[src/rtl/float_mult_pipe.sv]
// Three-stage pipelined floating-point multiplier with valid/ready handshake.
// Subnormal inputs flush to zero; results are RNE or RTZ rounded.
module float_mult_pipe #(
  parameter int unsigned EXP_W = 5,
  parameter int unsigned MAN_W = 10
) (
  input  logic                   clk,
  input  logic                   iRst,
  input  logic                   iInValid,
  output logic                   oInReady,
  input  logic [EXP_W+MAN_W:0]   iNum1,
  input  logic [EXP_W+MAN_W:0]   iNum2,
  input  logic                   iRnd,
  output logic                   oOutValid,
  input  logic                   iOutReady,
  output logic [EXP_W+MAN_W:0]   oNum,
  output logic [3:0]             oFlags
);

  localparam int unsigned W      = 1 + EXP_W + MAN_W;
  localparam int unsigned SigW   = MAN_W + 1;
  localparam int unsigned ProdW  = 2 * SigW;
  localparam int unsigned RndW   = SigW + 1;
  localparam int unsigned XW     = EXP_W + 2;
  localparam int unsigned Bias   = (1 << (EXP_W - 1)) - 1;
  localparam int unsigned ExpMax = (1 << EXP_W) - 1;
  localparam logic signed [XW-1:0] ExpMaxS = XW'(ExpMax);

  typedef enum logic [1:0] {ClsNum, ClsZero, ClsInf, ClsNan} cls_e;

  // Handshake: a stage advances when the stage after it is empty or advancing
  logic v1_q, v2_q, v3_q;
  logic rdy1, rdy2, rdy3;

  assign rdy3      = !v3_q || iOutReady;
  assign rdy2      = !v2_q || rdy3;
  assign rdy1      = !v1_q || rdy2;
  assign oInReady  = rdy1 && !iRst;
  assign oOutValid = v3_q;

  always_ff @(posedge clk) begin
    if (iRst) begin
      v1_q <= 1'b0;
      v2_q <= 1'b0;
      v3_q <= 1'b0;
    end else begin
      if (rdy1) v1_q <= iInValid;
      if (rdy2) v2_q <= v1_q;
      if (rdy3) v3_q <= v2_q;
    end
  end

  // ---------------- Stage 1: unpack, classify, exponent add, multiply
  logic [EXP_W-1:0] e1, e2;
  logic [MAN_W-1:0] f1, f2;
  logic             nan1, nan2, inf1, inf2, zero1, zero2;
  cls_e             cls_d;
  logic             inv_d;
  logic signed [XW-1:0] exp_sum_d;
  logic [ProdW-1:0] prod_d;

  assign e1    = iNum1[W-2 -: EXP_W];
  assign e2    = iNum2[W-2 -: EXP_W];
  assign f1    = iNum1[MAN_W-1:0];
  assign f2    = iNum2[MAN_W-1:0];
  assign nan1  = (&e1) && (|f1);
  assign nan2  = (&e2) && (|f2);
  assign inf1  = (&e1) && !(|f1);
  assign inf2  = (&e2) && !(|f2);
  // Exponent zero covers both true zero and flushed subnormals
  assign zero1 = (e1 == '0);
  assign zero2 = (e2 == '0);

  always_comb begin
    cls_d = ClsNum;
    inv_d = 1'b0;
    if (nan1 || nan2) begin
      cls_d = ClsNan;
    end else if ((inf1 && zero2) || (zero1 && inf2)) begin
      cls_d = ClsNan;
      inv_d = 1'b1;
    end else if (inf1 || inf2) begin
      cls_d = ClsInf;
    end else if (zero1 || zero2) begin
      cls_d = ClsZero;
    end
  end

  assign exp_sum_d = XW'(e1) + XW'(e2) - XW'(Bias);
  assign prod_d    = ProdW'({1'b1, f1}) * ProdW'({1'b1, f2});

  cls_e                 cls_q;
  logic                 inv_q, sign1_q, rnd_q;
  logic signed [XW-1:0] exp1_q;
  logic [ProdW-1:0]     prod_q;

  always_ff @(posedge clk) begin
    if (iInValid && oInReady) begin
      cls_q   <= cls_d;
      inv_q   <= inv_d;
      sign1_q <= iNum1[W-1] ^ iNum2[W-1];
      rnd_q   <= iRnd;
      exp1_q  <= exp_sum_d;
      prod_q  <= prod_d;
    end
  end

  // ---------------- Stage 2: normalise and round
  logic [ProdW-1:0]     prod_n;
  logic signed [XW-1:0] exp_n, exp_r;
  logic [SigW-1:0]      sig;
  logic                 guard, sticky, inc, carry, inexact;
  logic [RndW-1:0]      sig_r;
  logic [MAN_W-1:0]     frac_r;
  logic                 sign2_d;
  logic [EXP_W-1:0]     exp2_d;
  logic [MAN_W-1:0]     frac2_d;
  logic [3:0]           flags2_d;

  always_comb begin
    prod_n  = prod_q[ProdW-1] ? prod_q : (prod_q << 1);
    exp_n   = exp1_q + XW'(prod_q[ProdW-1]);
    sig     = prod_n[ProdW-1 -: SigW];
    guard   = prod_n[MAN_W];
    sticky  = |prod_n[MAN_W-1:0];
    inexact = guard || sticky;
    inc     = !rnd_q && guard && (sticky || sig[0]);
    sig_r   = {1'b0, sig} + RndW'(inc);
    carry   = sig_r[SigW];
    // A carry-out leaves the significand at exactly 1.0
    frac_r  = carry ? '0 : sig_r[MAN_W-1:0];
    exp_r   = exp_n + XW'(carry);

    sign2_d  = sign1_q;
    exp2_d   = '0;
    frac2_d  = '0;
    flags2_d = '0;
    unique case (cls_q)
      ClsNan: begin
        sign2_d          = 1'b0;
        exp2_d           = '1;
        frac2_d[MAN_W-1] = 1'b1;
        flags2_d         = {inv_q, 3'b000};
      end
      ClsInf: begin
        exp2_d = '1;
      end
      ClsZero: begin
        exp2_d = '0;
      end
      default: begin
        if (exp_n[XW-1] || (exp_n == '0)) begin
          flags2_d = 4'b0011;
        end else if (exp_r >= ExpMaxS) begin
          flags2_d = 4'b0101;
          if (rnd_q) begin
            exp2_d  = EXP_W'(ExpMax - 1);
            frac2_d = '1;
          end else begin
            exp2_d = '1;
          end
        end else begin
          exp2_d   = exp_r[EXP_W-1:0];
          frac2_d  = frac_r;
          flags2_d = {3'b000, inexact};
        end
      end
    endcase
  end

  logic             sign2_q;
  logic [EXP_W-1:0] exp2_q;
  logic [MAN_W-1:0] frac2_q;
  logic [3:0]       flags2_q;

  always_ff @(posedge clk) begin
    if (v1_q && rdy2) begin
      sign2_q  <= sign2_d;
      exp2_q   <= exp2_d;
      frac2_q  <= frac2_d;
      flags2_q <= flags2_d;
    end
  end

  // ---------------- Stage 3: pack and register outputs
  logic [W-1:0] num3_q;
  logic [3:0]   flags3_q;

  always_ff @(posedge clk) begin
    if (iRst) begin
      num3_q   <= '0;
      flags3_q <= '0;
    end else if (v2_q && rdy3) begin
      num3_q   <= {sign2_q, exp2_q, frac2_q};
      flags3_q <= flags2_q;
    end
  end

  assign oNum   = num3_q;
  assign oFlags = flags3_q;

endmodule
[config.mk]
export PLATFORM = asap7
export DESIGN_NAME = float_mult_pipe
export DESIGN_NICKNAME = d
export VERILOG_FILES = /design/src/rtl/float_mult_pipe.sv
export SDC_FILE = /design/constraint.sdc
export NUM_CORES = 1
export LEC_CHECK = 0
export ABC_AREA = 1
export BUFFER_PORTS_ARGS = -buffer_cell BUFx2_ASAP7_75t_R
export CAP_MARGIN = 20
export CORE_MARGIN = 2.5
export CORE_UTILIZATION = 45
export CORNER = TC
export CTS_CLUSTER_DIAMETER = 20
export CTS_CLUSTER_SIZE = 8
export DETAILED_ROUTE_END_ITERATION = 7
export GPL_TIMING_DRIVEN = 0
export PLACE_DENSITY = 0.66
export SLEW_MARGIN = 20
export SYNTH_ARGS = -nofsm -noshare
export SYNTH_HDL_FRONTEND = slang
export SYNTH_SLANG_ARGS = --single-unit
export TNS_END_PERCENT = 100
[constraint.sdc]
# times in ps, capacitances in fF
create_clock -name clk -period 680 [get_ports clk]
set_input_delay 68 -clock clk [delete_from_list [all_inputs] [get_ports clk]]
set_output_delay 68 -clock clk [all_outputs]
set_load 1 [all_outputs]
==> impl_metrics.tcl, run 1 <==
set metrics [dict create \
    status "completed" \
    drv_slew 0 \
    gr-usage-m4_pct 1.26 \
    drt-pass1-iter-count 6 \
    syn_area_sq_um 122 \
    seq_area_sq_um 22.5 \
    clkSlewWorstSetupHoldPaths_ps 26 \
    switching_share_pct 44.5 \
    ir_worst_vdd_v 0.00352 \
    tritoncts "built" \
    grt_usage_pct 5.51 \
    num_rows 60 \
    ff2ff_setup_slack_ps 268 \
    multi_input_area_sq_um 87.0 \
    finalSetupViolations 0 \
    maxCapViolCount 0 \
    num_vias 7668 \
    initialDrtViolationCount 167 \
    placedCellCount 1224 \
    r2r-start "prod_q[21]" \
    drc 0 \
    via_per_inst 6.19 \
    synth_comb_area_leader "simple AND/OR/NAND/NOR gates" \
    dieArea_sq_um 460 \
    relSlewSlack_pct 63.8 \
    internal_power_w 0.000645 \
    crit_top_cell "FAx1" \
    critPathMaxStageDelay_ps 74 \
    yosys.cell_count.top_type "INVx1" \
    synth-seq-cells 77 \
    grt_first_pass_wirelength_microns 3470 \
    p_per_area_nw_per_um2 8750 \
    crit_path_end_kind "flip-flop" \
    rsz0062_at_grt "true" \
    grt_busiest_layer "M2" \
    critPathLaunchType "primary input" \
    synthTopCellsByCount "INVx1, NAND2x1, AND2x2, NOR2x1" \
    cts_buffer_depth 2 \
    gp_congestion 0.540 \
    fmax_ghz 1.52 \
    async_flop_share_pct 0 \
    fin_crit_ps 657 \
    place_hpwl_microns 1840 \
    critPathBufInv 4 \
    hold_class "in2reg" \
    die_h_microns 21.5 \
    antennaDiodeCount 0 \
    m3_usage_pct 12.0 \
    cp_slowest_cell "FAx1" \
    syn_nets 1164 \
    yosysTopAreaCell "DFFHQNx1" \
    grt_overflow 0 \
    ios 59 \
    io_buffers 54 \
    synth_top_area_share_pct 18.4 \
    period_share_pct 96.6 \
    htree_levels 3 \
    fin_worst_skew_ps 4.17 \
    cp.arrival_ps 707 \
    hp-start "iOutReady" \
    crit_family "adder cells" \
    final_antenna_net_count 0 \
    worstPathRequired_ps 730 \
    hold_violations 0 \
    num-fill-cells 1450 \
    cts_root_buffer "BUFx4" \
    die_width_microns 21.5 \
    seq_area_frac_synth_pct 18.4 \
    num-nets-final 1227 \
    drive_gt1_share_pct 33.9 \
    p_comb_share_pct 72.8 \
    reg2reg_to "frac2_q[0]" \
    leakagePower_nw 102 \
    initial_core_util_pct 46.0 \
    synth_cell_types 40 \
    m2_usage_pct 12.2 \
    holdWs_ps 39.0 \
    wl_microns 2020 \
    reg2reg_depth 14 \
    worstPathCellList "BUFx2 -> NAND2x1 -> FAx1 -> FAx1 -> INVx1 -> FAx1 -> FAx1 -> FAx1 -> XOR2x2 -> BUFx3 -> AO21x1 -> AO21x1 -> NOR2x1 -> OAI21x1 -> BUFx3 -> AO21x1 -> XOR2x2 -> AO21x1" \
    ys.flop_type "DFFHQNx1" \
    hold_depth 3 \
    cts_made_buffers 9 \
    design.core.area_sq_um 265 \
    area_delta_synth_final_pct 9.04 \
    wl_per_cell_microns 1.63 \
    grt_pass1_vias 7611 \
    cts_sinks 77 \
    yosys-top-cells-area "DFFHQNx1, FAx1, XOR2x2, INVx1, NAND2x1" \
    synth.avg_cell_area_sq_um 0.116 \
    path_class "in2reg" \
    synth_simple_gate_area_share_pct 28.8 \
    crit_fanout 12 \
    layoutNonFillerInstCount 1238 \
    grt_max_degree 15 \
    switchingPower_w 0.000517 \
    p_seq_share_pct 18.0 \
    worstMarginPinSlew_ps 116 \
    insertion_delay_ps 64 \
    holdPathEnd "oOutValid" \
    synth-adder-area-share_pct 13.1 \
    synthCells 1050 \
    synthXorXnorAreaFrac_pct 10.8 \
    yosysWarningCount 1 \
    clkPwrFrac_pct 9.2 \
    synth_compound_area_share_pct 18.5 \
]
[worst register-to-register path, stage delays in order (launching register included)]
cell and delay (ps):
DFFHQNx1 57, BUFx6f 25, BUFx12f 23, NOR2x2 17, OAI21x1 22, NOR2x2 19
NAND3x2 25, NOR3x2 27, NAND3x1 20, XNOR2x2 41, OAI21x1 25, NAND2x2 27
NOR2x2 36, OAI21x1 22, NAND2x2 14
[through the flow]
stage / power, W / setup TNS (ps) / instance area [sq um] / utilization [%] / setup slack, ps
floorplan: 0.000971 / -50.8 / 123 / - / -27.2
global placement: 0.00102 / -717 / 130 / 49.2 / -121
detailed placement: 0.00103 / -854 / 130 / 49.2 / -134
CTS: 0.00116 / 0 / 132 / 49.8 / 0.0350
global route: 0.00122 / -1.69 / 133 / 50.1 / -1.69
finish: 0.00116 / 0 / 133 / 50.1 / 23.1
[cells in the final DEF, fill, tap and decap left out, types with 21 or more instances in the layout]
cell / count
XOR2x2: 65
BUFx2: 67
DFFHQNx1: 77
AOI21x1: 41
NAND2x2: 22
NOR2x1: 78
FAx1: 77
AND2x2: 88
OA211x2: 21
OAI21x1: 53
INVx1: 198
NAND2x1: 96
AO21x1: 54
[registers in the layout, summed over array words and instances (netlist names), 2 cells and up]
| register | flops |
|---|---|
| oFlags | 4 |
| oNum | 16 |
| cls_q | 2 |
| flags2_q | 4 |
| exp1_q | 7 |
| frac2_q | 10 |
| prod_q | 22 |
| exp2_q | 5 |
[metal layers]
layer  part of all wire [%]  wire length, microns
M3                       52                  1050
M2                       40                   802
M6                        0                     0
M7                        0                     0
M5                      2.4                    48
M4                      6.1                   123
[cell type report]
| class | instances | area share (%) |
|---|---|---|
| multi-input combinational | 725 | 65.5 |
| sequential | 77 | 16.9 |
| inverter | 205 | 6.84 |
| timing repair buffer | 67 | 3.95 |
| tap | 120 | 2.63 |
| buffer | 28 | 2.54 |
| clock buffer | 13 | 1.46 |
| clock inverter | 3 | 0.198 |
[power groups by stage]
stage,clock network [W],logic [W],registers (W)
3_3_place_gp,0,0.000809,0.000215
4_1_cts,0.000108,0.000839,0.000209
3_5_place_dp,0,0.000815,0.000215
6_report,0.000107,0.000847,0.000209
2_1_floorplan,0,0.000759,0.000213
5_1_grt,0.000111,0.000895,0.000211
[worst max path at each step]
stage | end | from | slack, ps | cells after the start
2_1_floorplan | prod_q[19] | iNum2[9] | -27 | 21
3_3_place_gp | prod_q[19] | iNum1[7] | -121 | 22
3_5_place_dp | prod_q[19] | iNum1[7] | -134 | 22
4_1_cts | prod_q[15] | iNum2[8] | 0.03 | 18
5_1_grt | prod_q[19] | iNum1[8] | -2 | 22
6_report | prod_q[15] | iNum1[2] | 23 | 18
[logic make-up after synthesis]
group                    Yosys count
flip-flops                        77
XOR/XNOR                          82
AO/OA/AOI/OAI                    205
AND/OR/NAND/NOR                  359
adder cells (fa/ha/maj)           79
buffers and inverters            248
[timing repair]
action	in CTS	in global routing
pin swaps	10	13
gates resized for setup	6	6
setup buffers	6	7
hold buffers	0	0
setup endpoints to repair	6	5
Power figures use the tool's default switching activity.
==> inputs of run 2 (changes only) <==
Settings changed: PLACE_DENSITY 0.66 to default.
Clock period 680 ps to 610 ps, I/O delays scaled along.
==> impl_metrics.tcl, run 2 (synthesis gave the netlist of run 1 again) <==
set metrics [dict create \
    ir_worst_vdd_v 0.00366 \
    die_width_microns 21.5 \
    wl_microns 2210 \
    critPathMaxStageDelay_ps 74 \
    grt_pass1_vias 7734 \
    gp_congestion 0.541 \
    maxCapViolCount 0 \
    leakagePower_nw 114 \
    drc 0 \
    cp-startpoint "iNum1[6]" \
    critPathBufInv 6 \
    final_antenna_net_count 0 \
    initial_core_util_pct 46.0 \
    fin_crit_ps 640 \
    crit_path_end_kind "flip-flop" \
    fin_worst_skew_ps 4.19 \
    largest_reg_flops 22 \
    holdWs_ps 30.6 \
    area_delta_synth_final_pct 16.1 \
    layoutNonFillerInstCount 1295 \
    insertion_delay_ps 65 \
    cp_slowest_cell "FAx1" \
    rsz0062_at_grt "true" \
    crit_top_cell "FAx1" \
    post-route-util_pct 53.4 \
    worstPathRequired_ps 660 \
    crit_family "adder cells" \
    antennaDiodeCount 0 \
    fmax_ghz 1.56 \
    num_rows 60 \
    initialDrtViolationCount 99 \
    relSlewSlack_pct 65.7 \
    via_per_inst 6.11 \
    period_share_pct 105 \
    worstMarginPinSlew_ps 110 \
    num-nets-final 1284 \
    die_h_microns 21.5 \
    num_vias 7912 \
    r2r-start "prod_q[21]" \
    grt_overflow 0 \
    top_register "prod_q" \
    cts_root_buffer "BUFx4" \
    dieArea_sq_um 460 \
    place_hpwl_microns 1890 \
    cp.arrival_ps 690 \
    tritoncts "built" \
    p_per_area_nw_per_um2 10100 \
    dp_slack_ps -191 \
    path_class "in2reg" \
    final_common_cell "INVx1" \
    htree_levels 3 \
    holdPathEnd "rnd_q" \
    grt_usage_pct 6.04 \
    finalSetupViolations 5 \
    cts_buffer_depth 2 \
    crit_fanout 4 \
    ff2ff_setup_slack_ps 192 \
    hold_class "in2reg" \
    cts_made_buffers 9 \
    cts_sinks 77 \
    grt_first_pass_wirelength_microns 3730 \
    clkSlewWorstSetupHoldPaths_ps 26 \
    status "finished with violations" \
    drv_slew 0 \
    critPathLaunchType "primary input" \
    violations "negative setup slack" \
    setup_ws_ps -29.6 \
    reg2reg_depth 14 \
    wl_per_cell_microns 1.71 \
    drive_gt1_share_pct 38.0 \
    hold_depth 3 \
    grt_max_degree 17 \
    layout_common_cells "INVx1, NAND2x1, AND2x2, FAx1, DFFHQNx1" \
    hp-start "iRnd" \
    design.core.area_sq_um 265 \
    io_buffers 54 \
    drt-pass1-iter-count 3 \
    hold_violations 0 \
    placedCellCount 1224 \
    reg2reg_to "frac2_q[5]" \
    worstPathCellList "BUFx12f -> BUFx6f -> AND2x4 -> FAx1 -> INVx1 -> FAx1 -> INVx1 -> FAx1 -> FAx1 -> FAx1 -> XOR2x2 -> INVx2 -> NOR2x1 -> AND4x1 -> NOR2x1 -> OAI21x1 -> AOI21x1 -> INVx1 -> NAND2x1 -> NAND3x1 -> NAND2x1 -> AOI21x1" \
    ios 59 \
]
## run 2: changes by cell type in the layout (fill, tap and decap cells not counted), sizes merged
cell / previous run / this run
INV: 208 / 209
BUF: 108 / 164
## run 2: timing repair
item | in CTS | in global routing
gates resized for setup | 67 | 19
hold buffers | 0 | 0
pin swaps | 31 | 22
setup endpoints to repair | 11 | 11
setup buffers | 44 | 18
## run 2: area by class of cell
type                    count  area, sq um
fillers                  1488          124
flip-flops and latches     77         22.5
multi-input cells         725         88.0
repair buffers            114         10.6
plain buffers              38         5.32
well taps                 120         3.50
inverters                 205         9.17
clock inverters             4        0.379
clock buffers              12         2.00
## run 2: metal layers
layer  wire length [microns]  global-route usage (%)  share of wire [%]
M7                         0                       0                  0
M6                         0                       0                  0
M5                        40                    1.14                1.8
M4                       127                    1.44                5.7
M3                      1200                    13.6                 54
M2                       844                    12.7                 38
## run 2: metrics by stage
step / setup TNS, ps / instance area, sq um / total power (W)
floorplan: -466 / 124 / 0.00108
global placement: -1578 / 131 / 0.00115
detailed placement: -1649 / 131 / 0.00115
CTS: -150 / 139 / 0.00135
global route: -314 / 141 / 0.00149
finish: -74.7 / 141 / 0.00142
## run 2: worst max-delay path by stage
stage                            end  slack [ps]  cells past startpoint
after detailed placement  prod_q[19]        -191                     22
after global placement    prod_q[19]        -185                     22
after CTS                 prod_q[19]         -44                     22
after global routing      prod_q[19]         -62                     22
final                     prod_q[19]         -30                     22
after floorplan           prod_q[19]         -90                     21
## run 2: report_power, final
| group | switching, W | leakage (nW) | internal (W) |
|---|---|---|---|
| sequential | 0.0000270 | 17.4 | 0.000206 |
| combinational | 0.000527 | 93.5 | 0.000537 |
| clock | 0.0000573 | 3.27 | 0.0000695 |
| total | 0.000611 | 114 | 0.000812 |
## run 2: worst reg2reg max path, stage delays in order, from the launching register on
cell and delay, ps:
DFFHQNx1 57, BUFx6f 25, BUFx12f 23, NOR2x2 18, OAI21x1 22, NOR2x2 20, NAND3x2 25, NOR3x2 27
NAND3x1 20, XNOR2x2 40, OAI21x1 26, NAND2x2 28, NOR2x2 37, OAI21x1 24, NAND2x2 14
==> inputs of run 3 (changes only) <==
Settings changed: BUFFER_PORTS_ARGS -buffer_cell BUFx2_ASAP7_75t_R to default, DONT_BUFFER_PORTS from default to 1.
==> impl_metrics.tcl, run 3 (synthesis gave the netlist of run 1 again) <==
set metrics [dict create \
    holdPathEnd "rnd_q" \
    maxCapViolCount 0 \
    gp_congestion 0.539 \
    p_per_area_nw_per_um2 10100 \
    cts_made_buffers 9 \
    final_antenna_net_count 0 \
    worstPathRequired_ps 662 \
    grt_max_degree 14 \
    finalSetupViolations 4 \
    num_rows 60 \
    drc 0 \
    dp_slack_ps -159 \
    final_common_cell "INVx1" \
    num_vias 7711 \
    layout_common_cells "INVx1, NAND2x1, AND2x2" \
    wl_per_cell_microns 1.73 \
    path_class "in2reg" \
    grt_overflow 0 \
    drive_gt1_share_pct 34.7 \
    grt_first_pass_wirelength_microns 3600 \
    rsz0062_at_grt "true" \
    design.core.area_sq_um 265 \
    htree_levels 3 \
    io_buffers 0 \
    seq_area_sq_um 22.5 \
    num-fill-cells 1445 \
    reg2reg_to "frac2_q[2]" \
    top_register "prod_q" \
    cts_sinks 77 \
    dieArea_sq_um 460 \
    multi_input_area_sq_um 87.7 \
    crit_fanout 6 \
    power.total_w 0.00138 \
    ff2ff_setup_slack_ps 194 \
    period_share_pct 102 \
    area_delta_synth_final_pct 12.3 \
    place_area_sq_um 127 \
    grt_usage_pct 5.87 \
    reg2reg_depth 14 \
    fin_crit_ps 620 \
    place_hpwl_microns 1870 \
    via_per_inst 6.21 \
    hold_depth 2 \
    num-nets-final 1231 \
    die_h_microns 21.5 \
    tritoncts "built" \
    cts_root_buffer "BUFx4" \
    fmax_ghz 1.61 \
    hold_violations 0 \
    worstMarginPinSlew_ps 109 \
    antennaDiodeCount 0 \
    fin_worst_skew_ps 3.95 \
    r2r-start "prod_q[21]" \
    finalInstanceArea_sq_um 137 \
    cp.arrival_ps 672 \
    drt-pass1-iter-count 4 \
    cts_buffer_depth 2 \
    setup_ws_ps -10.4 \
    grt_pass1_vias 7491 \
    clkSlewWorstSetupHoldPaths_ps 24 \
    ios 59 \
    initialDrtViolationCount 188 \
    violations "negative setup slack" \
    wl_microns 2150 \
    critPathLaunchType "primary input" \
    crit_path_end_kind "flip-flop" \
    ir_worst_vdd_v 0.00341 \
    holdWs_ps 12.7 \
    status "finished with violations" \
    insertion_delay_ps 64 \
    drv_slew 0 \
    largest_reg_flops 22 \
    hp-start "iRnd" \
    die_width_microns 21.5 \
    hold_class "in2reg" \
    initial_core_util_pct 46.0 \
    leakagePower_nw 109 \
    relSlewSlack_pct 66.0 \
]
## run 3: cell types whose count changed in the layout (fill, tap and decap cells not counted), sizes merged
cell  change
BUF      -52
INV       -1
## run 3: repair_timing
action                                  in CTS  in global routing
pin swaps                                   27                 38
resized for setup                           49                 11
setup buffers                               43                 16
endpoints found under the setup margin       8                  8
hold buffers                                 0                  0
## run 3: worst max-delay path by stage
stage / start / to / slack (ps)
final: iNum1[7] / prod_q[15] / -10
after global routing: iNum1[8] / prod_q[19] / -36
after CTS: iNum1[7] / prod_q[15] / -19
after detailed placement: iNum1[7] / prod_q[19] / -159
after global placement: iNum1[7] / prod_q[19] / -154
after floorplan: iNum2[9] / prod_q[19] / -90
## run 3: area by class of cell
class	count	share of cell area, %
plain buffers	40	4.61
clock buffers	13	1.34
clock inverters	3	0.192
inverters	205	6.69
multi-input cells	725	64.1
flip-flops and latches	77	16.4
well taps	120	2.56
repair buffers	59	4.07
## run 3: through the flow
stage               instances  TNS [ps]  utilization (%)
CTS                      1227     -84.4             50.9
global route             1242      -214             51.6
detailed placement       1170     -1185             48.0
finish                   1242     -27.3             51.6
floorplan                1050      -466                -
global placement         1170     -1136             48.0
## run 3: power by group
part           switching, W  internal [W]  leakage [nW]  total (W)
Sequential        0.0000269      0.000206          17.4   0.000233
Clock             0.0000542     0.0000605          2.78   0.000115
Combinational      0.000513      0.000515          88.6    0.00103
Total              0.000594      0.000782           109    0.00138
## run 3: metal layers
metal,track usage (%),wire length (microns)
M2,12.1,805
M3,13.0,1130
M4,1.84,159
M5,1.30,56
M6,0,0
M7,0,0
## run 3: critical path: stages
cell and delay, ps:
BUFx12f 16, AND2x4 19, FAx1 36, INVx1 18, FAx1 55, INVx1 21
FAx1 60, FAx1 74, FAx1 63, BUFx3 27, XOR2x2 29, BUFx3 20
AO21x1 20, AO21x1 23, NOR2x1 16, OAI21x1 16, BUFx3 23, AO21x1 21
XOR2x2 33, AO21x1 17
